<file path="src/rtl/punc_controller.sv">
//==============================================================================
// Module      : punc_controller
// Description : Control FSM for the PUnC LC3 processor. It decodes the state
//               and the instruction register into the datapath control word.
// Revision    : 1.0 - initial release
//==============================================================================
`default_nettype none
`timescale 1ns/1ps

module punc_controller (
    input  logic        clk,
    input  logic        rst,
    input  logic [15:0] ir,
    input  logic        nzp_true,

    output logic        pc_ld,
    output logic        pc_clr,
    output logic        pc_inc,
    output logic [1:0]  pc_sel,

    output logic        ir_ld,
    output logic        ir_clr,

    output logic        mem_rd,
    output logic        mem_wr,
    output logic [1:0]  mem_r_addr_sel,
    output logic [1:0]  mem_w_addr_sel,

    output logic [1:0]  rf_w_data_sel,
    output logic        rf_w_addr_sel,
    output logic        rf_w_wr,
    output logic        rf_r0_addr_sel,
    output logic        rf_r0_rd,
    output logic        rf_r1_rd,

    output logic        temp_ld,
    output logic        nzp_ld,
    output logic        nzp_clr,

    output logic [1:0]  alu_sel,
    output logic        alu_first_val_sel,

    output logic        halted
);

    typedef enum logic [2:0] {
        c_ST_INIT   = 3'd0,
        c_ST_FETCH  = 3'd1,
        c_ST_DECODE = 3'd2,
        c_ST_EXEC   = 3'd3,
        c_ST_EXEC2  = 3'd4,
        c_ST_HALT   = 3'd5
    } state_t;

    localparam logic [3:0] c_OP_BR   = 4'b0000;
    localparam logic [3:0] c_OP_ADD  = 4'b0001;
    localparam logic [3:0] c_OP_LD   = 4'b0010;
    localparam logic [3:0] c_OP_ST   = 4'b0011;
    localparam logic [3:0] c_OP_JSR  = 4'b0100;
    localparam logic [3:0] c_OP_AND  = 4'b0101;
    localparam logic [3:0] c_OP_LDR  = 4'b0110;
    localparam logic [3:0] c_OP_STR  = 4'b0111;
    localparam logic [3:0] c_OP_NOT  = 4'b1001;
    localparam logic [3:0] c_OP_LDI  = 4'b1010;
    localparam logic [3:0] c_OP_STI  = 4'b1011;
    localparam logic [3:0] c_OP_JMP  = 4'b1100;
    localparam logic [3:0] c_OP_LEA  = 4'b1110;
    localparam logic [3:0] c_OP_HALT = 4'b1111;

    // Select encodings shared with the datapath
    localparam logic [1:0] c_PC_OFF9     = 2'd0;
    localparam logic [1:0] c_PC_OFF11    = 2'd1;
    localparam logic [1:0] c_PC_R1       = 2'd2;
    localparam logic [1:0] c_MRA_PC      = 2'd0;
    localparam logic [1:0] c_MRA_OFF9    = 2'd1;
    localparam logic [1:0] c_MRA_TEMP    = 2'd2;
    localparam logic [1:0] c_MRA_R1OFF6  = 2'd3;
    localparam logic [1:0] c_MWA_OFF9    = 2'd0;
    localparam logic [1:0] c_MWA_TEMP    = 2'd1;
    localparam logic [1:0] c_MWA_R1OFF6  = 2'd2;
    localparam logic [1:0] c_RFD_ALU     = 2'd0;
    localparam logic [1:0] c_RFD_OFF9    = 2'd1;
    localparam logic [1:0] c_RFD_MEM     = 2'd2;
    localparam logic [1:0] c_RFD_PC      = 2'd3;
    localparam logic       c_RFA_R7      = 1'b0;
    localparam logic       c_RFA_DR      = 1'b1;
    localparam logic       c_R0A_DR      = 1'b0;
    localparam logic       c_R0A_SR2     = 1'b1;
    localparam logic [1:0] c_ALU_ADD     = 2'd1;
    localparam logic [1:0] c_ALU_AND     = 2'd2;
    localparam logic [1:0] c_ALU_NOT     = 2'd3;

    state_t     r_state;
    logic [3:0] w_opcode;
    logic       w_unused;

    assign w_opcode = ir[15:12];
    // Offsets and register fields are consumed directly by the datapath
    assign w_unused = ^{ir[10:6], ir[4:0]};

    //--------------------------------------------------------------------------
    // State register and next-state logic
    //--------------------------------------------------------------------------
    always_ff @(posedge clk or negedge rst) begin
        if (!rst) begin
            r_state <= c_ST_INIT;
        end else begin
            case (r_state)
                c_ST_INIT:   r_state <= c_ST_FETCH;
                c_ST_FETCH:  r_state <= c_ST_DECODE;
                c_ST_DECODE: r_state <= (w_opcode == c_OP_HALT) ? c_ST_HALT : c_ST_EXEC;
                c_ST_EXEC:   r_state <= (w_opcode == c_OP_LDI || w_opcode == c_OP_STI)
                                        ? c_ST_EXEC2 : c_ST_FETCH;
                c_ST_EXEC2:  r_state <= c_ST_FETCH;
                c_ST_HALT:   r_state <= c_ST_HALT;
                default:     r_state <= c_ST_INIT;
            endcase
        end
    end

    //--------------------------------------------------------------------------
    // Control word decode
    //--------------------------------------------------------------------------
    always_comb begin
        pc_ld             = 1'b0;
        pc_clr            = 1'b0;
        pc_inc            = 1'b0;
        pc_sel            = 2'd0;
        ir_ld             = 1'b0;
        ir_clr            = 1'b0;
        mem_rd            = 1'b0;
        mem_wr            = 1'b0;
        mem_r_addr_sel    = 2'd0;
        mem_w_addr_sel    = 2'd0;
        rf_w_data_sel     = 2'd0;
        rf_w_addr_sel     = 1'b0;
        rf_w_wr           = 1'b0;
        rf_r0_addr_sel    = 1'b0;
        rf_r0_rd          = 1'b0;
        rf_r1_rd          = 1'b0;
        temp_ld           = 1'b0;
        nzp_ld            = 1'b0;
        nzp_clr           = 1'b0;
        alu_sel           = 2'd0;
        alu_first_val_sel = 1'b0;
        halted            = 1'b0;

        case (r_state)
            c_ST_INIT: begin
                pc_clr  = 1'b1;
                ir_clr  = 1'b1;
                nzp_clr = 1'b1;
            end

            c_ST_FETCH: begin
                mem_r_addr_sel = c_MRA_PC;
                mem_rd         = 1'b1;
                ir_ld          = 1'b1;
                pc_inc         = 1'b1;
            end

            c_ST_EXEC: begin
                case (w_opcode)
                    c_OP_ADD, c_OP_AND: begin
                        rf_r0_addr_sel    = c_R0A_SR2;
                        rf_r0_rd          = 1'b1;
                        rf_r1_rd          = 1'b1;
                        alu_first_val_sel = ir[5];
                        alu_sel           = (w_opcode == c_OP_ADD) ? c_ALU_ADD : c_ALU_AND;
                        rf_w_data_sel     = c_RFD_ALU;
                        rf_w_addr_sel     = c_RFA_DR;
                        rf_w_wr           = 1'b1;
                        nzp_ld            = 1'b1;
                    end
                    c_OP_NOT: begin
                        rf_r1_rd      = 1'b1;
                        alu_sel       = c_ALU_NOT;
                        rf_w_data_sel = c_RFD_ALU;
                        rf_w_addr_sel = c_RFA_DR;
                        rf_w_wr       = 1'b1;
                        nzp_ld        = 1'b1;
                    end
                    c_OP_BR: begin
                        // nzp_true is already 0 when ir[11:9] is 000
                        if (nzp_true) begin
                            pc_sel = c_PC_OFF9;
                            pc_ld  = 1'b1;
                        end
                    end
                    c_OP_JMP: begin
                        rf_r1_rd = 1'b1;
                        pc_sel   = c_PC_R1;
                        pc_ld    = 1'b1;
                    end
                    c_OP_JSR: begin
                        // Read of the base register and link write share one edge,
                        // so JSRR R7 jumps to the old R7.
                        rf_w_addr_sel = c_RFA_R7;
                        rf_w_data_sel = c_RFD_PC;
                        rf_w_wr       = 1'b1;
                        pc_ld         = 1'b1;
                        if (ir[11]) begin
                            pc_sel = c_PC_OFF11;
                        end else begin
                            pc_sel   = c_PC_R1;
                            rf_r1_rd = 1'b1;
                        end
                    end
                    c_OP_LD, c_OP_LDR: begin
                        mem_r_addr_sel = (w_opcode == c_OP_LD) ? c_MRA_OFF9 : c_MRA_R1OFF6;
                        rf_r1_rd       = (w_opcode == c_OP_LDR);
                        mem_rd         = 1'b1;
                        rf_w_data_sel  = c_RFD_MEM;
                        rf_w_addr_sel  = c_RFA_DR;
                        rf_w_wr        = 1'b1;
                        nzp_ld         = 1'b1;
                    end
                    c_OP_LEA: begin
                        rf_w_data_sel = c_RFD_OFF9;
                        rf_w_addr_sel = c_RFA_DR;
                        rf_w_wr       = 1'b1;
                        nzp_ld        = 1'b1;
                    end
                    c_OP_ST, c_OP_STR: begin
                        rf_r0_addr_sel = c_R0A_DR;
                        rf_r0_rd       = 1'b1;
                        mem_w_addr_sel = (w_opcode == c_OP_ST) ? c_MWA_OFF9 : c_MWA_R1OFF6;
                        rf_r1_rd       = (w_opcode == c_OP_STR);
                        mem_wr         = 1'b1;
                    end
                    c_OP_LDI, c_OP_STI: begin
                        // First access fetches the pointer into temp
                        mem_r_addr_sel = c_MRA_OFF9;
                        mem_rd         = 1'b1;
                        temp_ld        = 1'b1;
                    end
                    default: begin
                    end
                endcase
            end

            c_ST_EXEC2: begin
                if (w_opcode == c_OP_LDI) begin
                    mem_r_addr_sel = c_MRA_TEMP;
                    mem_rd         = 1'b1;
                    rf_w_data_sel  = c_RFD_MEM;
                    rf_w_addr_sel  = c_RFA_DR;
                    rf_w_wr        = 1'b1;
                    nzp_ld         = 1'b1;
                end else if (w_opcode == c_OP_STI) begin
                    mem_w_addr_sel = c_MWA_TEMP;
                    rf_r0_addr_sel = c_R0A_DR;
                    rf_r0_rd       = 1'b1;
                    mem_wr         = 1'b1;
                end
            end

            c_ST_HALT: begin
                halted = 1'b1;
            end

            default: begin
            end
        endcase
    end

endmodule

`default_nettype wire

</file>
<file path="config.mk">
export PLATFORM = asap7
export DESIGN_NAME = punc_controller
export DESIGN_NICKNAME = d
export VERILOG_FILES = /design/src/rtl/punc_controller.sv
export SDC_FILE = /design/constraint.sdc
export NUM_CORES = 1
export LEC_CHECK = 0
export ABC_AREA = 1
export BUFFER_PORTS_ARGS = -buffer_cell BUFx2_ASAP7_75t_R
export CELL_PAD_IN_SITES_DETAIL_PLACEMENT = 1
export CELL_PAD_IN_SITES_GLOBAL_PLACEMENT = 1
export CORE_UTILIZATION = 28
export CORNER = TC
export DETAILED_ROUTE_END_ITERATION = 10
export PLACE_DENSITY = 0.8
export REMOVE_ABC_BUFFERS = 1
export SETUP_SLACK_MARGIN = 50.0
export SKIP_CTS_REPAIR_TIMING = 1
export SYNTH_ARGS = -nofsm -noshare
export SYNTH_HDL_FRONTEND = slang
export SYNTH_SLANG_ARGS = --single-unit
</file>
<file path="constraint.sdc">
# times in ps, capacitances in fF
create_clock -name clk -period 200 [get_ports clk]
set_clock_uncertainty 5 [all_clocks]
set_input_delay 0 -clock clk [delete_from_list [all_inputs] [get_ports clk]]
set_output_delay 0 -clock clk [all_outputs]
set_load 2 [all_outputs]
</file>
==> flow_summary.yaml, run 1 <==
sta:
  finalCriticalPeriod_ps: 238
  fmax_mhz: 4200
  final_max_slew_viol_count: 0
  grt_setup_unrepaired: "yes"
  setup_violations: 22
  hold_slack_ps: -2.24
  fin_crit_sh_pct: 119
  setup_ws_ps: -38.3
  worstMarginPinSlew_ps: 51.6
  maxSlewHeadroom_pct: 83.9
  hold_viol: 3
route:
  drtPass1Iterations: 2
  routed_via_density: 4.90
  ant_nets: 0
  wl_m4_um: 23
  wl_m3_um: 133
  drt_iter0_drc: 19
  routed_wl_um: 256
  wl_per_cell_um: 1.41
  via_count: 892
  drcViolationCount: 0
  wl_m2_um: 83
synth:
  synth.avg_cell_area_um2: 0.104
  synthCells: 92
  yosys_warnings: 1
  synth_cell_types: 22
  synth_area_um2: 9.55
  synth-seq-cells: 3
  yosysSeqAreaShare_pct: 11.9
clock_network:
  clockBufferDepth: 2
  cts_root_buf: "BUFx2"
  cts_max_level: 1
  path_clk_slew_ps: 10
  cts_inserted_buffers: 3
  clock-sinks: 3
  cts_tree: "built"
  clkLatencyLatePin_ps: 34
grt:
  busiest_layer: "M3"
  grtUsagem2_pct: 8.19
  grt_usage_pct: 4.62
  grt_pass1_wl_um: 361
  gr-total-overflow: 0
  grt_pass1_vias: 879
  use_m3_pct: 10.2
  grt_start_max_net_pins: 11
  gr-usage-m4_pct: 2.15
cells_and_area:
  final_nets: 160
  top_regs: "r_state: 3 flops"
  drive_gt1_share_pct: 52.1
  largest_reg_flops: 3
  top_register: "r_state"
  fillers: 255
  fin_cells: 182
  antenna_cells: 0
  fin_util_pct: 45.5
  synthToLayoutAreaGrowth_pct: 56.0
placed_design:
  post-dp-hpwl_um: 205
  place_congestion: 0.459
  place_inst: 171
  portBuffers: 35
worst_setup_path:
  max_stage_delay_ps: 60
  slowest_stage: "DFFASRHQNx1"
  crit_chain: "BUFx6f -> INVx2 -> NAND2x2 -> NOR2x1 -> NAND2x2 -> NAND3x1 -> BUFx2"
  worstPathArrival_ps: 233
  end_kind: "output port"
  critical_path_buf_inv_count: 3
  path_class: "reg -> out"
  reg2reg_from: "r_state[2]"
  cpMostUsedCell: "NAND2x2"
  required_ps: 195
  setup.worst_path.start: "r_state[2]"
  path_delay_family: "simple AND/OR/NAND/NOR gates"
  crit_fanout: 4
  start_kind: "flip-flop"
  r2r_setup_slack_ps: 1
floorplanning:
  core-area_um2: 32.8
  fp.dieH_um: 7.84
  fp.dieW_um: 7.84
  io_pins: 46
  rows: 21
  initial_utilization_pct: 29.2
  die_area_um2: 61.5
power_and_ir_drop:
  leakage_uw: 0.0140
  irDropWorstVdd_mv: 9.23
  p_per_area_nw_per_um2: 21400
  netSwitchingPower_uw: 162
  switching_share_pct: 50.6
  cell_internal_pwr_uw: 158
  p_seq_share_pct: 10.4
  power.share.clock_pct: 9.2
  power_uw: 320
  combPwrFrac_pct: 80.4
flow_run:
  max_cap_viol_count: 0
outcome:
  outcome: "finished with violations"
  violations: "negative hold slack, negative setup slack"
worst_hold_path:
  min_path_type: "in -> async"
[cells in the mapped netlist, drive strengths merged]
cell	n	share of area, %
TIEHI	1	0.46
AOI21	3	3.7
AO21	1	0.92
NOR2	17	17
OA21	1	1.1
NOR3	1	1.7
OAI21	6	7.3
AND2	5	4.6
OR3	2	1.8
BUF	6	6.1
AOI22	1	1.5
DFFASRHQN	3	12
AND3	6	5.5
NAND3	4	8.1
NAND2	18	19
INV	17	9.0
[power groups by stage]
stage               sequential [µW]  combinational (µW)  clock [µW]
floorplan                      46.0                 128           0
global route                   33.5                 269        30.8
detailed placement             33.3                 225           0
finish                         33.2                 257        29.4
global placement               33.0                 222           0
CTS                            33.1                 226        28.9
[stage by stage]
step / cell area (µm²) / setup slack [ps] / TNS [ps]
global placement: 13.5 / 2.98 / 0
global route: 14.9 / -45.5 / -779
finish: 14.9 / -38.3 / -575
CTS: 13.8 / -38.2 / -663
detailed placement: 13.5 / -0.299 / -0.299
floorplan: 9.05 / -4.90 / -7.84
[metal layers]
metal,vias to the layer above,part of all wire [%]
M3,40,52
M7,-,0
M6,0,0
M5,0,5.9
M2,462,32
M1,370,-
M4,20,9.0
[tightest hold or removal path, delay by kind of cell]
family,cells,cell delay (ps)
buffers and inverters,4,64
[path summary, 6_finish.rpt]
check / end / depth (start not counted)
max in group asynchronous: r_state[1] / 4
min in group clk: r_state[2] / 5
max: rf_w_wr / 7
min: r_state[0] / 4
max reg2reg: r_state[2] / 7
min reg2reg: r_state[2] / 4
[layout make-up]
type	instances	area [µm²]	share of cell area, %
Timing Repair Buffer	47	4.07	27.3
Tap cell	42	1.22	8.22
Inverter	17	0.860	5.77
Sequential cell	3	1.14	7.63
Clock buffer	4	0.292	1.96
Tie cell	3	0.131	0.881
Multi-Input combinational cell	66	7.19	48.2
[kinds of logic (layout without fill, tap and decap cells)]
logic type             count (synthesis)  in the layout  share of synthesized area, %
AO/OA/AOI/OAI                         12             12                          14.5
buffers and inverters                 23             68                          15.1
other                                  1              3                         0.458
AND/OR/NAND/NOR                       53             54                          58.0
flip-flops                             3              3                          11.9
[layout by cell type (no fill, tap or decap), types with 5 or more instances in the layout]
master	count
NOR2x1	14
INVx1	12
BUFx2	23
AND2x2	5
OAI21x1	6
BUFx3	24
NAND2x1	12
NAND2x2	6
AND3x1	6
(Power assumes the default switching activity.)
==> run 2, diff against run 1 <==
- TNS_END_PERCENT: not set -> 50
==> run 2 against run 1 <==
Net effect:
- the flow still finishes with violations (negative hold slack, negative setup slack)
- combinational power down 4%
- worst setup slack better by 2.3 ps
- first-iteration DRC count down 11%
==> flow_summary.yaml, run 2 (synthesis gave the netlist of run 1 again) <==
grt:
  grt_start_max_net_pins: 11
  grt_pass1_vias: 879
  grt_usage_pct: 4.62
  grt_pass1_wl_um: 361
  gr-total-overflow: 0
floorplanning:
  io_pins: 46
  fp.dieH_um: 7.84
  initial_utilization_pct: 29.2
  die_area_um2: 61.5
  core-area_um2: 32.8
  fp.dieW_um: 7.84
  rows: 21
cells_and_area:
  fin_cells: 180
  multi_input_area_um2: 7.19
  fin_util_pct: 44.7
  final_cell_mix: "BUFx2 (25), BUFx3 (21), NOR2x1 (14)"
  fillers: 257
  drive_gt1_share_pct: 51.4
  largest_reg_flops: 3
  final_area_um2: 14.6
  synthToLayoutAreaGrowth_pct: 53.3
  ff_latch_area_um2: 1.14
  top_register: "r_state"
  antenna_cells: 0
  top_regs: "r_state: 3 flops"
  final_nets: 158
  layout_commonest_cell: "BUFx2"
power_and_ir_drop:
  power_uw: 308
  leakage_uw: 0.0135
  irDropWorstVdd_mv: 8.70
  switching_share_pct: 51.7
  netSwitchingPower_uw: 159
  power.share.clock_pct: 9.4
  p_per_area_nw_per_um2: 21000
  combPwrFrac_pct: 79.8
  cell_internal_pwr_uw: 149
  p_seq_share_pct: 10.8
sta:
  hold_viol: 3
  fmax_mhz: 4240
  final_max_slew_viol_count: 0
  grt_setup_unrepaired: "yes"
  fin_crit_sh_pct: 118
  finalSetupTns_ps: -545
  finalCriticalPeriod_ps: 236
  setup_ws_ps: -36.0
  hold_slack_ps: -1.86
  worstMarginPinSlew_ps: 52.1
  setup_violations: 23
  maxSlewHeadroom_pct: 83.7
worst_setup_path:
  path_class: "reg -> out"
  required_ps: 195
  worstPathArrival_ps: 231
  crit_fanout: 4
  r2r_setup_slack_ps: 3
  end_kind: "output port"
  start_kind: "flip-flop"
route:
  routed_wl_um: 246
  drcViolationCount: 0
  wl_per_cell_um: 1.37
  routed_via_density: 4.77
  drtPass1Iterations: 2
  via_count: 858
  ant_nets: 0
  drt_iter0_drc: 17
clock_network:
  cts_root_buf: "BUFx2"
  path_clk_slew_ps: 10
  clockBufferDepth: 2
  clock-sinks: 3
  cts_max_level: 1
  cts_inserted_buffers: 3
  clkLatencyLatePin_ps: 34
  cts_tree: "built"
placed_design:
  postPlaceCellArea_um2: 13.5
  post-dp-hpwl_um: 205
  portBuffers: 35
  place_congestion: 0.459
  place_inst: 171
outcome:
  violations: "negative hold slack, negative setup slack"
  outcome: "finished with violations"
worst_hold_path:
  min_path_type: "in -> async"
flow_run:
  max_cap_viol_count: 0
==> run 2: cell types whose count changed in the layout (fill, tap and decap cells not counted), sizes merged <==
cell / change
BUF: -2
==> run 2: per-layer routing <==
metal	GRT usage [%]	wire length (µm)
M2	8.19	81
M3	10.2	125
M4	2.15	23
M5	2.09	16
M6	0	0
M7	0	0
==> run 2: final timing paths <==
kind / from / to / depth (start not counted)
max in group asynchronous: rst / r_state[1] / 4
worst max register to register: r_state[2] / r_state[2] / 7
worst min-delay path: rst / r_state[0] / 4
worst max-delay path: r_state[2] / rf_w_wr / 7
min in group clk: ir[13] / r_state[2] / 5
worst min register to register: r_state[1] / r_state[2] / 4
==> run 2: layout make-up <==
class	instances	share of cell area, %
Clock buffer	4	1.99
Inverter	17	5.88
Multi-Input combinational cell	66	49.1
Sequential cell	3	7.77
Tap cell	42	8.37
Tie cell	3	0.896
Timing Repair Buffer	45	26.0
==> run 2: power groups by stage <==
| stage | sequential [µW] | combinational [µW] | clock (µW) |
|---|---|---|---|
| after floorplan | 46.0 | 128 | 0 |
| after global placement | 33.0 | 222 | 0 |
| after detailed placement | 33.3 | 225 | 0 |
| after CTS | 33.1 | 226 | 28.9 |
| after global routing | 33.4 | 257 | 30.4 |
| final | 33.1 | 246 | 29.0 |
==> run 2: metrics by stage <==
stage	worst slack, ps	hold slack (ps)
finish	-36.0	-1.86
global route	-45.1	-1.24
CTS	-38.2	-47.8
detailed placement	-0.299	-10.9
global placement	2.98	-11.7
floorplan	-4.90	-26.2
==> run 2: worst max-delay path, stage by stage, from the launching register on <==
cell	delay [ps]
DFFASRHQNx1	59
BUFx6f	26
INVx2	14
NAND2x2	11
NOR2x1	20
NAND2x2	19
NAND3x1	21
BUFx2	24
==> run 3, diff against run 2 <==
- CORE_ASPECT_RATIO: not set -> 1.2
- CTS_CLUSTER_SIZE: not set -> 40
- PLACE_DENSITY: 0.8 -> 0.85
==> run 3 against run 2 <==
Net effect:
- the flow finishes with violations (negative setup slack)
- worst setup slack improved by 2.4 ps
- via count rose by 4.2%
- power rose by 12%
- cell count rose by 5.0%
- die area rose by 0.15%
- cell area rose by 5.5%
- sequential power barely moved
- critical path type unchanged
- hold slack improved by 14 ps
==> flow_summary.yaml, run 3 (synthesis gave the netlist of run 1 again) <==
outcome:
  outcome: "finished with violations"
  violations: "negative setup slack"
worst_setup_path:
  worstPathArrival_ps: 229
  start_kind: "flip-flop"
  path_class: "reg -> out"
  r2r_setup_slack_ps: 5
  required_ps: 195
  end_kind: "output port"
  r2r_cells: 7
  cpMostUsedCell: "NAND2x1"
  crit_chain: "INVx3 -> BUFx6f -> NAND3x2 -> NOR2x2 -> NAND2x1 -> NAND2x1 -> BUFx3"
  crit_fanout: 4
  path_delay_family: "simple AND/OR/NAND/NOR gates"
  r2r-end: "r_state[2]"
  slowest_stage: "DFFASRHQNx1"
  reg2reg_from: "r_state[2]"
  critical_path_buf_inv_count: 3
  max_stage_delay_ps: 65
flow_run:
  max_cap_viol_count: 0
floorplanning:
  rows: 23
  fp.dieH_um: 8.40
  core-area_um2: 32.9
  io_pins: 46
  fp.dieW_um: 7.33
  initial_utilization_pct: 29.1
  die_area_um2: 61.6
clock_network:
  clock-sinks: 3
  cts_root_buf: "BUFx2"
  cts_inserted_buffers: 3
  cts_tree: "built"
  clkLatencyLatePin_ps: 35
  cts_max_level: 1
  path_clk_slew_ps: 11
  clockBufferDepth: 2
sta:
  setup_violations: 27
  fin_crit_sh_pct: 117
  grt_setup_unrepaired: "yes"
  hold_slack_ps: 12.5
  fmax_mhz: 4280
  finalCriticalPeriod_ps: 234
  maxSlewHeadroom_pct: 84.1
  setup_ws_ps: -33.6
  final_max_slew_viol_count: 0
  worstMarginPinSlew_ps: 51.0
  finalSetupTns_ps: -550
  hold_viol: 0
route:
  drcViolationCount: 0
  drt_iter0_drc: 6
  drtPass1Iterations: 2
  wl_per_cell_um: 1.38
  routed_wl_um: 261
  ant_nets: 0
  via_count: 894
  routed_via_density: 4.73
worst_hold_path:
  min_path_type: "in -> async"
placed_design:
  postPlaceCellArea_um2: 13.8
  portBuffers: 35
  place_ws_ps: 1.77
  post-dp-hpwl_um: 217
  place_congestion: 0.471
cells_and_area:
  largest_reg_flops: 3
  fin_util_pct: 47.0
  drive_gt1_share_pct: 53.8
  layout_commonest_cell: "BUFx3"
  final_cell_mix: "BUFx3 (28), BUFx2 (21), NAND2x1 (13)"
  antenna_cells: 0
  top_register: "r_state"
  final_nets: 163
  top_regs: "r_state: 3 flops"
  synthToLayoutAreaGrowth_pct: 61.7
  final_area_um2: 15.4
power_and_ir_drop:
  p_per_area_nw_per_um2: 22400
  irDropWorstVdd_mv: 10.4
  leakage_uw: 0.0146
grt:
  grt_start_max_net_pins: 11
  grt_pass1_wl_um: 393
  grt_usage_pct: 5.02
  gr-total-overflow: 0
  grt_pass1_vias: 930
run 3: per-stage QoR:
stage	std cells	power, µW
after floorplan	88	174
after global placement	177	265
after detailed placement	177	270
after CTS	181	300
after global routing	189	360
final	189	346
run 3: worst max path at each step:
stage                     startpoint              to  slack, ps  cells past startpoint
final                     r_state[0]        rf_r0_rd        -34                      7
after global routing      r_state[1]  rf_r0_addr_sel        -42                      7
after CTS                 r_state[2]         rf_w_wr        -37                      7
after detailed placement  r_state[0]        rf_r0_rd          2                      7
after global placement    r_state[2]         rf_w_wr          4                      7
after floorplan           r_state[0]      r_state[2]         -5                      5
run 3: area by class of cell:
cell class / count / area [µm²]
clock buffer: 4 / 0.292
fill: 243 / 17.4
inverter: 17 / 0.875
multi-input combinational: 66 / 7.25
sequential: 3 / 1.14
tap: 46 / 1.34
tie: 3 / 0.131
timing repair buffer: 50 / 4.42
run 3: metal layers:
| layer | wire length (µm) | track usage (%) |
|---|---|---|
| M2 | 78 | 7.92 |
| M3 | 142 | 11.6 |
| M4 | 25 | 2.24 |
| M5 | 13 | 2.44 |
| M6 | 0 | 0 |
| M7 | 0 | 0 |
run 3: where the power goes:
part           internal [µW]  switching (µW)  total [µW]
sequential              27.4            5.39        32.8
clock                   19.9            10.5        30.5
combinational            129             153         282
run 3: tightest hold or removal path, cell delays in order:
cell and delay (ps):
BUFx2 13, BUFx2 16, BUFx2 16, BUFx2 15, BUFx2 20
